==> src/rtl/sdc_escaped_bus_pkg.sv <==
// rtl/sdc_escaped_bus_pkg.sv - shared width and channel-indexing helpers for the escaped-bus FIFO
package sdc_escaped_bus_pkg;

  function automatic int cnt_w(input int depth);
    return $clog2(depth) + 1;
  endfunction

  function automatic int rot_w(input int nch);
    return $clog2(nch);
  endfunction

  function automatic int chan_lo(input int c, input int width);
    return c * width;
  endfunction

endpackage

==> src/rtl/sdc_bus_chan_fifo.sv <==
// rtl/sdc_bus_chan_fifo.sv - one WIDTH x DEPTH channel FIFO with registered storage and explicit count
module sdc_bus_chan_fifo #(
  parameter int WIDTH = 4,
  parameter int DEPTH = 4
) (
  input  logic                     clk,
  input  logic                     rst,
  input  logic [WIDTH-1:0]         wr_data,
  input  logic                     push_req,
  input  logic                     pop_req,
  output logic [WIDTH-1:0]         head,
  output logic [$clog2(DEPTH):0]   count,
  output logic                     full,
  output logic                     empty
);
  localparam int PTR_W = $clog2(DEPTH);
  localparam int CNT_W = PTR_W + 1;

  logic [WIDTH-1:0] mem [DEPTH];
  logic [PTR_W-1:0] wr_ptr;
  logic [PTR_W-1:0] rd_ptr;
  logic             push;
  logic             pop;

  // Gating on registered full/empty keeps ready free of any pop-side path.
  assign full  = (count == CNT_W'(DEPTH));
  assign empty = (count == '0);
  assign push  = push_req & ~full;
  assign pop   = pop_req & ~empty;
  assign head  = empty ? '0 : mem[rd_ptr];

  always_ff @(posedge clk) begin
    if (push) mem[wr_ptr] <= wr_data;
  end

  always_ff @(posedge clk or posedge rst) begin
    if (rst) begin
      wr_ptr <= '0;
      rd_ptr <= '0;
      count  <= '0;
    end else begin
      if (push) wr_ptr <= wr_ptr + 1'b1;
      if (pop)  rd_ptr <= rd_ptr + 1'b1;
      count <= count + {{(CNT_W-1){1'b0}}, push} - {{(CNT_W-1){1'b0}}, pop};
    end
  end

endmodule

==> src/rtl/sdc_escaped_bus_fifo.sv <==
// rtl/sdc_escaped_bus_fifo.sv - per-channel bus FIFOs with a programmable output rotation
module sdc_escaped_bus_fifo
  import sdc_escaped_bus_pkg::*;
#(
  parameter int NCH   = 4,
  parameter int WIDTH = 4,
  parameter int DEPTH = 4
) (
  input  logic                                clk,
  input  logic                                rst,
  input  logic [NCH*WIDTH-1:0]                a,
  input  logic [NCH-1:0]                      a_valid,
  output logic [NCH-1:0]                      a_ready,
  output logic [NCH*WIDTH-1:0]                y,
  output logic [NCH-1:0]                      y_valid,
  input  logic [NCH-1:0]                      y_ready,
  input  logic [$clog2(NCH)-1:0]              rot,
  input  logic                                rot_load,
  output logic [$clog2(NCH)-1:0]              rot_cur,
  output logic                                rot_err,
  output logic [NCH*($clog2(DEPTH)+1)-1:0]    count
);
  localparam int CNT_W = cnt_w(DEPTH);
  localparam int ROT_W = rot_w(NCH);

  logic [NCH-1:0]   fifo_full;
  logic [NCH-1:0]   fifo_empty;
  logic [NCH-1:0]   fifo_pop;
  logic [WIDTH-1:0] head_arr [NCH];
  logic             all_empty;
  logic             any_push;

  function automatic logic [ROT_W-1:0] mod_nch(input int v);
    int r;
    r = v;
    if (r >= NCH) r = r - NCH;
    return ROT_W'(r);
  endfunction

  for (genvar c = 0; c < NCH; c++) begin : g_chan
    sdc_bus_chan_fifo #(
      .WIDTH (WIDTH),
      .DEPTH (DEPTH)
    ) u_fifo (
      .clk      (clk),
      .rst      (rst),
      .wr_data  (a[chan_lo(c, WIDTH) +: WIDTH]),
      .push_req (a_valid[c]),
      .pop_req  (fifo_pop[c]),
      .head     (head_arr[c]),
      .count    (count[chan_lo(c, CNT_W) +: CNT_W]),
      .full     (fifo_full[c]),
      .empty    (fifo_empty[c])
    );
  end

  assign a_ready = ~fifo_full;

  // Output i reads FIFO (i + rot_cur) mod NCH; the map is a bijection so pops never collide.
  always_comb begin
    logic [ROT_W-1:0] src;
    y        = '0;
    y_valid  = '0;
    fifo_pop = '0;
    src      = '0;
    for (int i = 0; i < NCH; i++) begin
      src                     = mod_nch(i + int'(rot_cur));
      y_valid[i]              = ~fifo_empty[src];
      y[i*WIDTH +: WIDTH]     = head_arr[src];
      fifo_pop[src]           = y_ready[i] & ~fifo_empty[src];
    end
  end

  assign all_empty = &fifo_empty;
  assign any_push  = |(a_valid & a_ready);

  always_ff @(posedge clk or posedge rst) begin
    if (rst) begin
      rot_cur <= '0;
      rot_err <= 1'b0;
    end else begin
      rot_err <= 1'b0;
      if (rot_load) begin
        if (all_empty && !any_push) rot_cur <= mod_nch(int'(rot));
        else                        rot_err <= 1'b1;
      end
    end
  end

endmodule
==> config.mk <==
export PLATFORM = ihp-sg13g2
export DESIGN_NAME = sdc_escaped_bus_fifo
export DESIGN_NICKNAME = d
export VERILOG_FILES = /design/src/rtl/sdc_escaped_bus_pkg.sv /design/src/rtl/sdc_bus_chan_fifo.sv /design/src/rtl/sdc_escaped_bus_fifo.sv
export SDC_FILE = /design/constraint.sdc
export NUM_CORES = 1
export LEC_CHECK = 0
export BUFFER_PORTS_ARGS = -buffer_cell sg13g2_buf_2
export CAP_MARGIN = 20
export CORE_MARGIN = 20
export CORE_UTILIZATION = 50
export DETAILED_ROUTE_END_ITERATION = 12
export PLACE_DENSITY = 0.71
export SYNTH_ARGS = -nofsm -noshare
export SYNTH_HDL_FRONTEND = slang
export SYNTH_HIERARCHICAL = 1
export SYNTH_SLANG_ARGS = --single-unit
==> constraint.sdc <==
create_clock -name clk -period 3.04 [get_ports clk]
set_input_delay 0.152 -clock clk [delete_from_list [all_inputs] [get_ports clk]]
set_output_delay 0.152 -clock clk [all_outputs]
set_load 0.005 [all_outputs]
# Word-level counts from Yosys, hierarchy flattened
# Memory sizes are Yosys's and may differ from the RTL's.
# Cells that the tools add are included.
# totals
out_inout_bits,39
input_bits,29
memories,4
ff_bits,31
ramBits,64
# op_classes
muxes,49
magnitude_cmp,16
n_eq_ne,4
bitwise,31
add_sub_neg,23
n_reduce_logical,13
# memory_table
name,words,width,rd,rd_ports_with_merged_regs,wr,line,text
g_chan[0].u_fifo.mem,4,4,1,0,1,sdc_bus_chan_fifo.sv:19,logic [WIDTH-1:0] mem [DEPTH];
g_chan[1].u_fifo.mem,4,4,1,0,1,sdc_bus_chan_fifo.sv:19,
g_chan[2].u_fifo.mem,4,4,1,0,1,sdc_bus_chan_fifo.sv:19,
g_chan[3].u_fifo.mem,4,4,1,0,1,sdc_bus_chan_fifo.sv:19,
# op_table
operator,n
4-bit two-way mux,12
4-bit binary-select mux with 2-bit select,4
"3-bit greater-or-equal comparator, second input constant",7
1-bit two-way mux,18
"2-bit by 1-bit adder with 2-bit output, second input constant",8
3-bit by 1-bit adder with 3-bit output,4
1-bit bitwise AND,12
4-bit bitwise mux,3
"3-bit equality test, second input constant",4
3-bit logical NOT,4
"2-bit by 3-bit < comparator with 1-bit output, second input constant",4
1-bit inverter,12
2-bit inverter with 3-bit output,4
3-bit by 1-bit subtractor with 3-bit output,4
4-bit bitwise AND,2
1-bit binary-select mux with 2-bit select,4
1-bit demux with 2-bit select,4
"2-bit by 1-bit greater-or-equal comparator with 1-bit output, second input constant",4
2-bit two-way mux,4
"2-bit by 1-bit subtractor with 2-bit output, second input constant",4
"2-bit by 2-bit adder with 3-bit output, first input constant",2
1-bit logical AND,5
4-bit inverter,1
4-bit AND reduction,1
5 further kinds,5

# Logic depth before layout (Yosys ltp)
# Gate-level depths: netlist of the first run.
# logic_depth
ltp_word,12
mapped_depth,9
ltp_nobuf,6

# Modules after synthesis
# The synthesis of the first run kept the hierarchy.
# modules_own_cells
mod,area_per_inst_um2,cells_per_inst,instances,seq_area_each_um2
sdc_bus_chan_fifo,2102.9,93,4,1126.7
sdc_escaped_bus_fifo,1304.5,70,1,147.0

# Least setup slack after synthesis of the first run
# Ideal clock, no wire load.
# synth_timing
path_kind,flip-flop to flip-flop
start,register rot_cur[0]
end,register g_chan[1].u_fifo.count[2]
setup_time_ps,120
arrival_ps,1160
path_stages_with_launch,9
slack_ps,1760
synth_period_minus_slack_ps,1280
n_path_buf,3
cell_sequence,dfrbpq_1 > buf_4 > buf_2 > mux4_1 > nor2b_1 > buf_2 > nor3_1 > and3_1 > nor3_1
# synth_between
elab_chain_len,12
word_cells_on_any_way,57
classes_between,add/sub: 8; order compare: 12; mux: 23; bitwise: 10; reduce/logical: 4
# synth_rtl
item,line,text
from (decl),sdc_escaped_bus_fifo.sv:19,"output logic [$clog2(NCH)-1:0] rot_cur,"
from (signal assigned),sdc_escaped_bus_fifo.sv:84,if (all_empty && !any_push) rot_cur <= mod_nch(int'(rot));
1-bit by 2-bit adder with 3-bit output (tied with other cells),sdc_escaped_bus_fifo.sv:67,src = mod_nch(i + int'(rot_cur));
3-bit greater-or-equal comparator (tied with other cells),sdc_escaped_bus_fifo.sv:36,if (r >= NCH) r = r - NCH;
2-bit two-way mux (tied with other cells),sdc_escaped_bus_fifo.sv:36,
2-bit by 3-bit < comparator with 1-bit output (not written as such) (tied with other cells),sdc_escaped_bus_fifo.sv:70,fifo_pop[src] = y_ready[i] & ~fifo_empty[src];
1-bit logical AND (not written as such) (tied with other cells),sdc_escaped_bus_fifo.sv:70,
1-bit two-way mux (not written as such) (tied with other cells),sdc_escaped_bus_fifo.sv:70,
1-bit demux with 2-bit select (tied with other cells),sdc_escaped_bus_fifo.sv:70,
4-bit bitwise mux (2 in series),sdc_escaped_bus_fifo.sv:70,
4-bit bitwise mux (*),sdc_escaped_bus_fifo.sv:70,
named net fifo_pop[1],sdc_escaped_bus_fifo.sv:28,logic [NCH-1:0] fifo_pop;
1-bit bitwise AND (*),sdc_bus_chan_fifo.sv:29,assign pop = pop_req & ~empty;
3-bit by 1-bit subtractor with 3-bit output (*),sdc_bus_chan_fifo.sv:44,"count <= count + {{(CNT_W-1){1'b0}}, push} - {{(CNT_W-1){1'b0}}, pop};"
to (signal assigned),sdc_bus_chan_fifo.sv:44,
to (decl),sdc_bus_chan_fifo.sv:12,"output logic [$clog2(DEPTH):0] count,"
# The timed path passes the listed nets; every way through them passes the cells marked *. The select of a mux whose other input is x is not followed.
# A chain may end at the register's enable or synchronous reset.

==> results of run 1 <==
-- how the worst min path moves through the flow --
| stage | start | end | slack (ns) | cells past startpoint |
|---|---|---|---|---|
| after floorplan | rot_load | rot_err$_DFF_PP0_ | 0.23 | 2 |
| after global placement | g_chan[0].u_fifo/wr_ptr[0]$_DFFE_PP0P_ | g_chan[0].u_fifo/wr_ptr[0]$_DFFE_PP0P_ | 0.30 | 1 |
| after detailed placement | g_chan[1].u_fifo/wr_ptr[0]$_DFFE_PP0P_ | g_chan[1].u_fifo/wr_ptr[0]$_DFFE_PP0P_ | 0.31 | 1 |
| after CTS | rot_load | rot_err$_DFF_PP0_ | 0.02 | 3 |
| after global routing | a[8] | g_chan[2].u_fifo/mem[3][0]$_DFFE_PP_ | 0.02 | 2 |
| final | rot_load | rot_err$_DFF_PP0_ | 0.03 | 3 |
-- flip-flops by register name, summed over array words and instances, names as in the netlist --
register	flops
g_chan.u_fifo/count	12
rot_err	1
g_chan.u_fifo/rd_ptr	8
g_chan.u_fifo/wr_ptr	8
g_chan.u_fifo/mem	64
rot_cur	2
-- placed cells by master, fill, tap and decap left out, types with 8 or more instances in the layout --
| master | netlist | routed |
|---|---|---|
| mux2_1 | 102 | 102 |
| dfrbpq_1 | 95 | 95 |
| buf_2 | 17 | 67 |
| tiehi | 4 | 64 |
| inv_1 | 25 | 26 |
| mux4_1 | 24 | 24 |
| nor2b_1 | 24 | 24 |
| buf_1 | 1 | 22 |
| buf_16 | 0 | 16 |
| nor2_1 | 16 | 16 |
| xnor2_1 | 12 | 12 |
| nor3_1 | 12 | 12 |
| o21ai_1 | 12 | 12 |
| and3_1 | 9 | 9 |
| a21oi_1 | 9 | 9 |
| nand2b_1 | 8 | 8 |
| xor2_1 | 8 | 8 |
| and2_1 | 8 | 8 |
-- worst max-delay path, delay by kind of cell (launching register included) --
family	cells	cell delay (ns)
muxes	2	0.29
buffers and inverters	3	0.43
DFF	1	0.17
and+or+nand+nor	2	0.31
-- per-stage QoR --
step	util, %	area [sq um]	instances	worst slack, ns
after detailed placement	55.4	10500	557	1.47
after floorplan	-	10200	502	1.76
after CTS	59.4	11200	575	1.35
after global routing	59.4	11200	575	1.24
after global placement	55.4	10500	557	1.53
final	59.4	11200	575	1.39
-- routing by layer --
layer | wire length (um) | vias up
Metal1 | - | 1855
Metal2 | 9020 | 1571
Metal3 | 7030 | 35
Metal4 | 156 | 0
Metal5 | 0 | -
-- layout make-up --
type | instances | share of cell area [%]
clock inverters | 1 | 0.0484
inverters | 26 | 1.37
multi-input cells | 283 | 39.6
clock buffers | 17 | 6.66
repair buffers | 89 | 6.83
tie cells | 64 | 4.13
flip-flops and latches | 95 | 41.4
-- report_power, final --
group	total, mW	internal, mW	switching [mW]
combinational	2.16	1.29	0.877
clock	1.15	0.788	0.365
sequential	2.87	2.55	0.317
total	6.18	4.62	1.56
-- cells by family (layout without fill, tap and decap cells) --
logic type | after synthesis | in the layout | synth area share (%)
AO/OA/AOI/OAI | 23 | 23 | 2.22
multiplexers | 126 | 126 | 28.5
flip-flops | 95 | 95 | 47.9
other | 4 | 64 | 0.299
XOR/XNOR | 20 | 20 | 2.99
buffers and inverters | 60 | 133 | 6.01
AND/OR/NAND/NOR | 114 | 114 | 12.1
==> results.sh, run 1 <==
export IMPL_clock_skew_ns=0.0121
export IMPL_criticalPathCategory="register to output pin"
export IMPL_initial_utilization_pct=51.3
export IMPL_antennaDiodeCount=0
export IMPL_setup_tns_ns=0
export IMPL_fin_nets=605
export IMPL_holdBufCountCts=0
export IMPL_r2r_start="rot_cur[1]$_DFFE_PP0P_"
export IMPL_p_leak_nw=559
export IMPL_grt_max_degree=17
export IMPL_core_area_sq_um=18900
export IMPL_grt_overflow=0
export IMPL_synth_ff_type="dfrbpq_1"
export IMPL_maxSlewViolCount=0
export IMPL_cts_sinks=95
export IMPL_ys_warn_count=7
export IMPL_reg2reg_depth=7
export IMPL_drt_total_wl_um=16200
export IMPL_synth_area_per_cell_sq_um=22.0
export IMPL_n_tap_cell=0
export IMPL_antenna_found_initial=0
export IMPL_violations="fanout limit"
export IMPL_clock_path_buffers=2
export IMPL_wire_per_inst_um=28.2
export IMPL_fmax_ghz=0.605
export IMPL_cap_violations=0
export IMPL_cts_setup_buffers=0
export IMPL_drv_fanout=1
export IMPL_seq_area_frac_synth_pct=47.9
export IMPL_dieArea_sq_um=32200
export IMPL_dpl_hpwl_um=12700
export IMPL_slowest_delay_ns=0.20
export IMPL_drive_gt1_share_pct=17.6
export IMPL_power_total_mw=6.18
export IMPL_hold_class="input port to register"
export IMPL_cts_resized=0
export IMPL_p_per_area_nw_per_um2=550
export IMPL_outcome="complete, but fails checks"
export IMPL_top_usage_layer="Metal2"
export IMPL_fp_dieH_um=179
export IMPL_cp_slowest_cell="nor3_2"
export IMPL_drc=0
export IMPL_hold_viol_final=0
export IMPL_rrSetupSlack_ns=1.45
export IMPL_syn_inst=442
export IMPL_grt_util_all_layers_pct=6.98
export IMPL_path_cells="buf_1 -> nor3_2 -> buf_1 -> nor2b_1 -> mux2_1 -> mux2_1 -> buf_2"
export IMPL_syn_area_sq_um=9720
export IMPL_whs_ns=0.0307
export IMPL_die_w_um=179
export IMPL_h_tree_depth=4
export IMPL_setup_violations=0
export IMPL_synth_seq_cells=95
export IMPL_fin_crit_ns=1.65
export IMPL_cts_root_buf="buf_8"
export IMPL_syn2layout_area_growth_pct=15.7
export IMPL_vias=3461
export IMPL_num_rows=36
export IMPL_io_buffers=67
export IMPL_use_metal4_pct=0
export IMPL_path_max_fanout=8
export IMPL_cts_tree="built"
export IMPL_grt_first_pass_wirelength_um=24800
export IMPL_max_slew_margin_rel_pct=87.2
export IMPL_min_period_over_period_pct=54.4
export IMPL_startpoint="g_chan[2].u_fifo/count[2]$_DFF_PP0_"
export IMPL_ys_types=32
export IMPL_worst_pin_slew_ns=0.321
export IMPL_synth_area_top_cells="dfrbpq_1, mux2_1, mux4_1"
export IMPL_worstPathRequired_ns=2.89
export IMPL_rr_endpoint="g_chan[3].u_fifo/count[2]$_DFF_PP0_"
export IMPL_final_seq_area_sq_um=4650
export IMPL_worstPathArrival_ns=1.50
export IMPL_endpoint="y[7]"
export IMPL_num_io_pins=68
export IMPL_worstSetupStartpointType="register"
export IMPL_multi_input_area_sq_um=4450
export IMPL_synth_top_area_share_pct=47.9
export IMPL_rsz0062_at_grt="false"
export IMPL_path_clk_slew_ns=0.03
export IMPL_vias_per_cell=6.02
export IMPL_ant_nets=0
export IMPL_first_global_vias=3726
export IMPL_synth_most_common_cell="mux2_1"
export IMPL_synthTopCellsByCount="mux2_1, dfrbpq_1, inv_1"
export IMPL_drt_initial_drc_count=158
export IMPL_dr_pass1_iters=4
export IMPL_numCtsBuffers=17
export IMPL_grtUsagemetal3_pct=11.0
export IMPL_routabilityCongestion=0.532
export IMPL_worstSkewPairLatency_ns=0.30
export IMPL_grtUsagemetal2_pct=17.6
export IMPL_synth_top_cell_by_area="dfrbpq_1"
export IMPL_cp_end_kind="output pin"
export IMPL_peakVddDrop_uv=5850
export IMPL_fillCellCount=953
Note: power is estimated with default switching activity, not from simulation.
==> run 2, diff against run 1 <==
PLACE_DENSITY = 0.74   (was 0.71)
clock period = 1.5 ns   (was 3.04 ns; I/O delays follow)
==> run 2 against run 1 <==
  * The flow still finishes with violations (fanout limit)
  * Utilization is 2.5 points higher
  * Combinational power increased by 110%
  * Via count is 5.1% higher
  * Register-to-register slack lost 1.3 ns
  * Sequential power increased by 100%
  * Clock power rose by 100%
  * Sequential cell count stayed put
  * Setup slack lost 1.3 ns
  * Critical endpoint is now y[11]
==> results.sh, run 2 (same netlist as run 1, synthesis figures left out) <==
export IMPL_io_buffers=67
export IMPL_num_io_pins=68
export IMPL_antenna_found_initial=0
export IMPL_route_metal4_wl_um=233
export IMPL_fp_dieH_um=179
export IMPL_cts_root_buf="buf_8"
export IMPL_cts_tree="built"
export IMPL_path_cells="nor3_2 -> buf_1 -> nor2b_1 -> mux2_1 -> mux2_1 -> buf_2"
export IMPL_die_w_um=179
export IMPL_grt_util_all_layers_pct=7.28
export IMPL_cts_sinks=95
export IMPL_worst_pin_slew_ns=0.329
export IMPL_worst_slack_ns=0.0842
export IMPL_final_cell_area_sq_um=11700
export IMPL_vias=3637
export IMPL_path_clk_slew_ns=0.03
export IMPL_wl_metal2_um=9430
export IMPL_core_area_sq_um=18900
export IMPL_worstPathRequired_ns=1.42
export IMPL_initial_utilization_pct=51.3
export IMPL_n_tap_cell=0
export IMPL_critical_path_buf_inv_count=2
export IMPL_fillCellCount=898
export IMPL_dieArea_sq_um=32200
export IMPL_p_leak_nw=545
export IMPL_clock_path_buffers=2
export IMPL_drc=0
export IMPL_peakVddDrop_uv=14900
export IMPL_violations="fanout limit"
export IMPL_h_tree_depth=4
export IMPL_criticalPathCategory="register to output pin"
export IMPL_hold_viol_final=0
export IMPL_power_total_mw=12.7
export IMPL_whs_ns=0.0522
export IMPL_grt_overflow=0
export IMPL_drv_fanout=1
export IMPL_dp_cells=560
export IMPL_cap_violations=0
export IMPL_slowest_delay_ns=0.24
export IMPL_grt_max_degree=17
export IMPL_grt_first_pass_wirelength_um=26100
export IMPL_vias_per_cell=5.96
export IMPL_max_slew_margin_rel_pct=86.9
export IMPL_reg_largest_list="g_chan.u_fifo/mem (64), g_chan.u_fifo/count (12)"
export IMPL_path_max_fanout=6
export IMPL_final_common_cell="mux2_1"
export IMPL_worstSkewPairLatency_ns=0.30
export IMPL_largest_reg_flops=64
export IMPL_syn2layout_area_growth_pct=20.6
export IMPL_p_per_area_nw_per_um2=1090
export IMPL_num_rows=36
export IMPL_setup_violations=0
export IMPL_worstPathArrival_ns=1.34
export IMPL_cp_slowest_cell="dfrbpq_1"
export IMPL_dr_pass1_iters=4
export IMPL_antennaDiodeCount=0
export IMPL_hold_class="input port to register"
export IMPL_mostFrequentLayoutCells="mux2_1, dfrbpq_1, buf_2"
export IMPL_drt_initial_drc_count=193
export IMPL_critPathTopFamily="simple AND/OR/NAND/NOR gates"
export IMPL_maxSlewViolCount=0
export IMPL_clock_skew_ns=0.0185
export IMPL_first_global_vias=3830
export IMPL_fin_crit_ns=1.42
export IMPL_min_period_over_period_pct=94.4
export IMPL_largest_register="g_chan.u_fifo/mem"
export IMPL_fin_nets=640
export IMPL_stdcell_count=610
export IMPL_routabilityCongestion=0.524
export IMPL_outcome="complete, but fails checks"
export IMPL_cp_end_kind="output pin"
export IMPL_ant_nets=0
export IMPL_worstSetupStartpointType="register"
export IMPL_dpl_hpwl_um=13300
export IMPL_numCtsBuffers=17
export IMPL_place_area_sq_um=10500
export IMPL_cpMostUsedCell="mux2_1"
export IMPL_route_metal3_wl_um=7640
export IMPL_place_ws_ns=0.0729
export IMPL_wire_per_inst_um=28.4
export IMPL_drt_total_wl_um=17300
export IMPL_fmax_ghz=0.706
export IMPL_drive_gt1_share_pct=19.5
## run 2: final cells by class
cell class / instances / area (sq um) / share of cell area, %
flip-flops and latches: 95 / 4660 / 39.8
multi-input cells: 283 / 4450 / 38.0
repair buffers: 124 / 1230 / 10.5
clock buffers: 17 / 749 / 6.39
tie cells: 64 / 464 / 3.96
inverters: 26 / 154 / 1.32
clock inverters: 1 / 5.44 / 0.0464
## run 2: worst reg2reg max path: stages (launching register included)
cell	delay [ns]
dfrbpq_1	0.23
nor3_2	0.19
buf_1	0.12
nand4_1	0.12
a221oi_1	0.22
and3_1	0.21
mux2_1	0.17
## run 2: where the power goes
part | total (mW) | switching (mW) | internal (mW)
Clock | 2.34 | 0.739 | 1.60
Sequential | 5.86 | 0.675 | 5.18
Combinational | 4.54 | 1.82 | 2.73
## run 2: metal layers
metal	track usage, %	vias to the layer above	share of wire [%]
Metal5	0	-	0
Metal4	0	0	1.3
Metal3	11.7	46	44
Metal2	18.2	1664	55
Metal1	-	1927	-
## run 2: stage by stage
stage / util, % / setup TNS [ns]
2_1_floorplan: - / 0
3_3_place_gp: 55.5 / 0
3_5_place_dp: 55.5 / 0
4_1_cts: 61.3 / 0
5_1_grt: 61.9 / -0.0182
6_report: 61.9 / 0
## run 2: worst paths after layout
check	startpoint	endpoint	slack (ns)	depth (start not counted)
setup / recovery	g_chan[1].u_fifo/count[0]$_DFF_PP0_	y[11]	0.08	6
hold / removal	a_valid[2]	g_chan[2].u_fifo/count[0]$_DFF_PP0_	0.05	3
setup reg to reg	g_chan[0].u_fifo/count[2]$_DFF_PP0_	rot_cur[1]$_DFFE_PP0P_	0.12	6
hold reg to reg	g_chan[3].u_fifo/wr_ptr[0]$_DFFE_PP0P_	g_chan[3].u_fifo/wr_ptr[0]$_DFFE_PP0P_	0.32	1
max in group asynchronous	rst	g_chan[2].u_fifo/wr_ptr[1]$_DFFE_PP0P_	1.24	2
min in group asynchronous	rst	rot_err$_DFF_PP0_	0.10	2
## run 2: timing repair
action / in CTS / in global routing
hold buffers: 19 / 0
setup buffers: 2 / 11
pin swaps: 1 / 2
endpoints found under the setup margin: 16 / 20
endpoints found under the hold margin: 57 / 0
resized for setup: 7 / 9
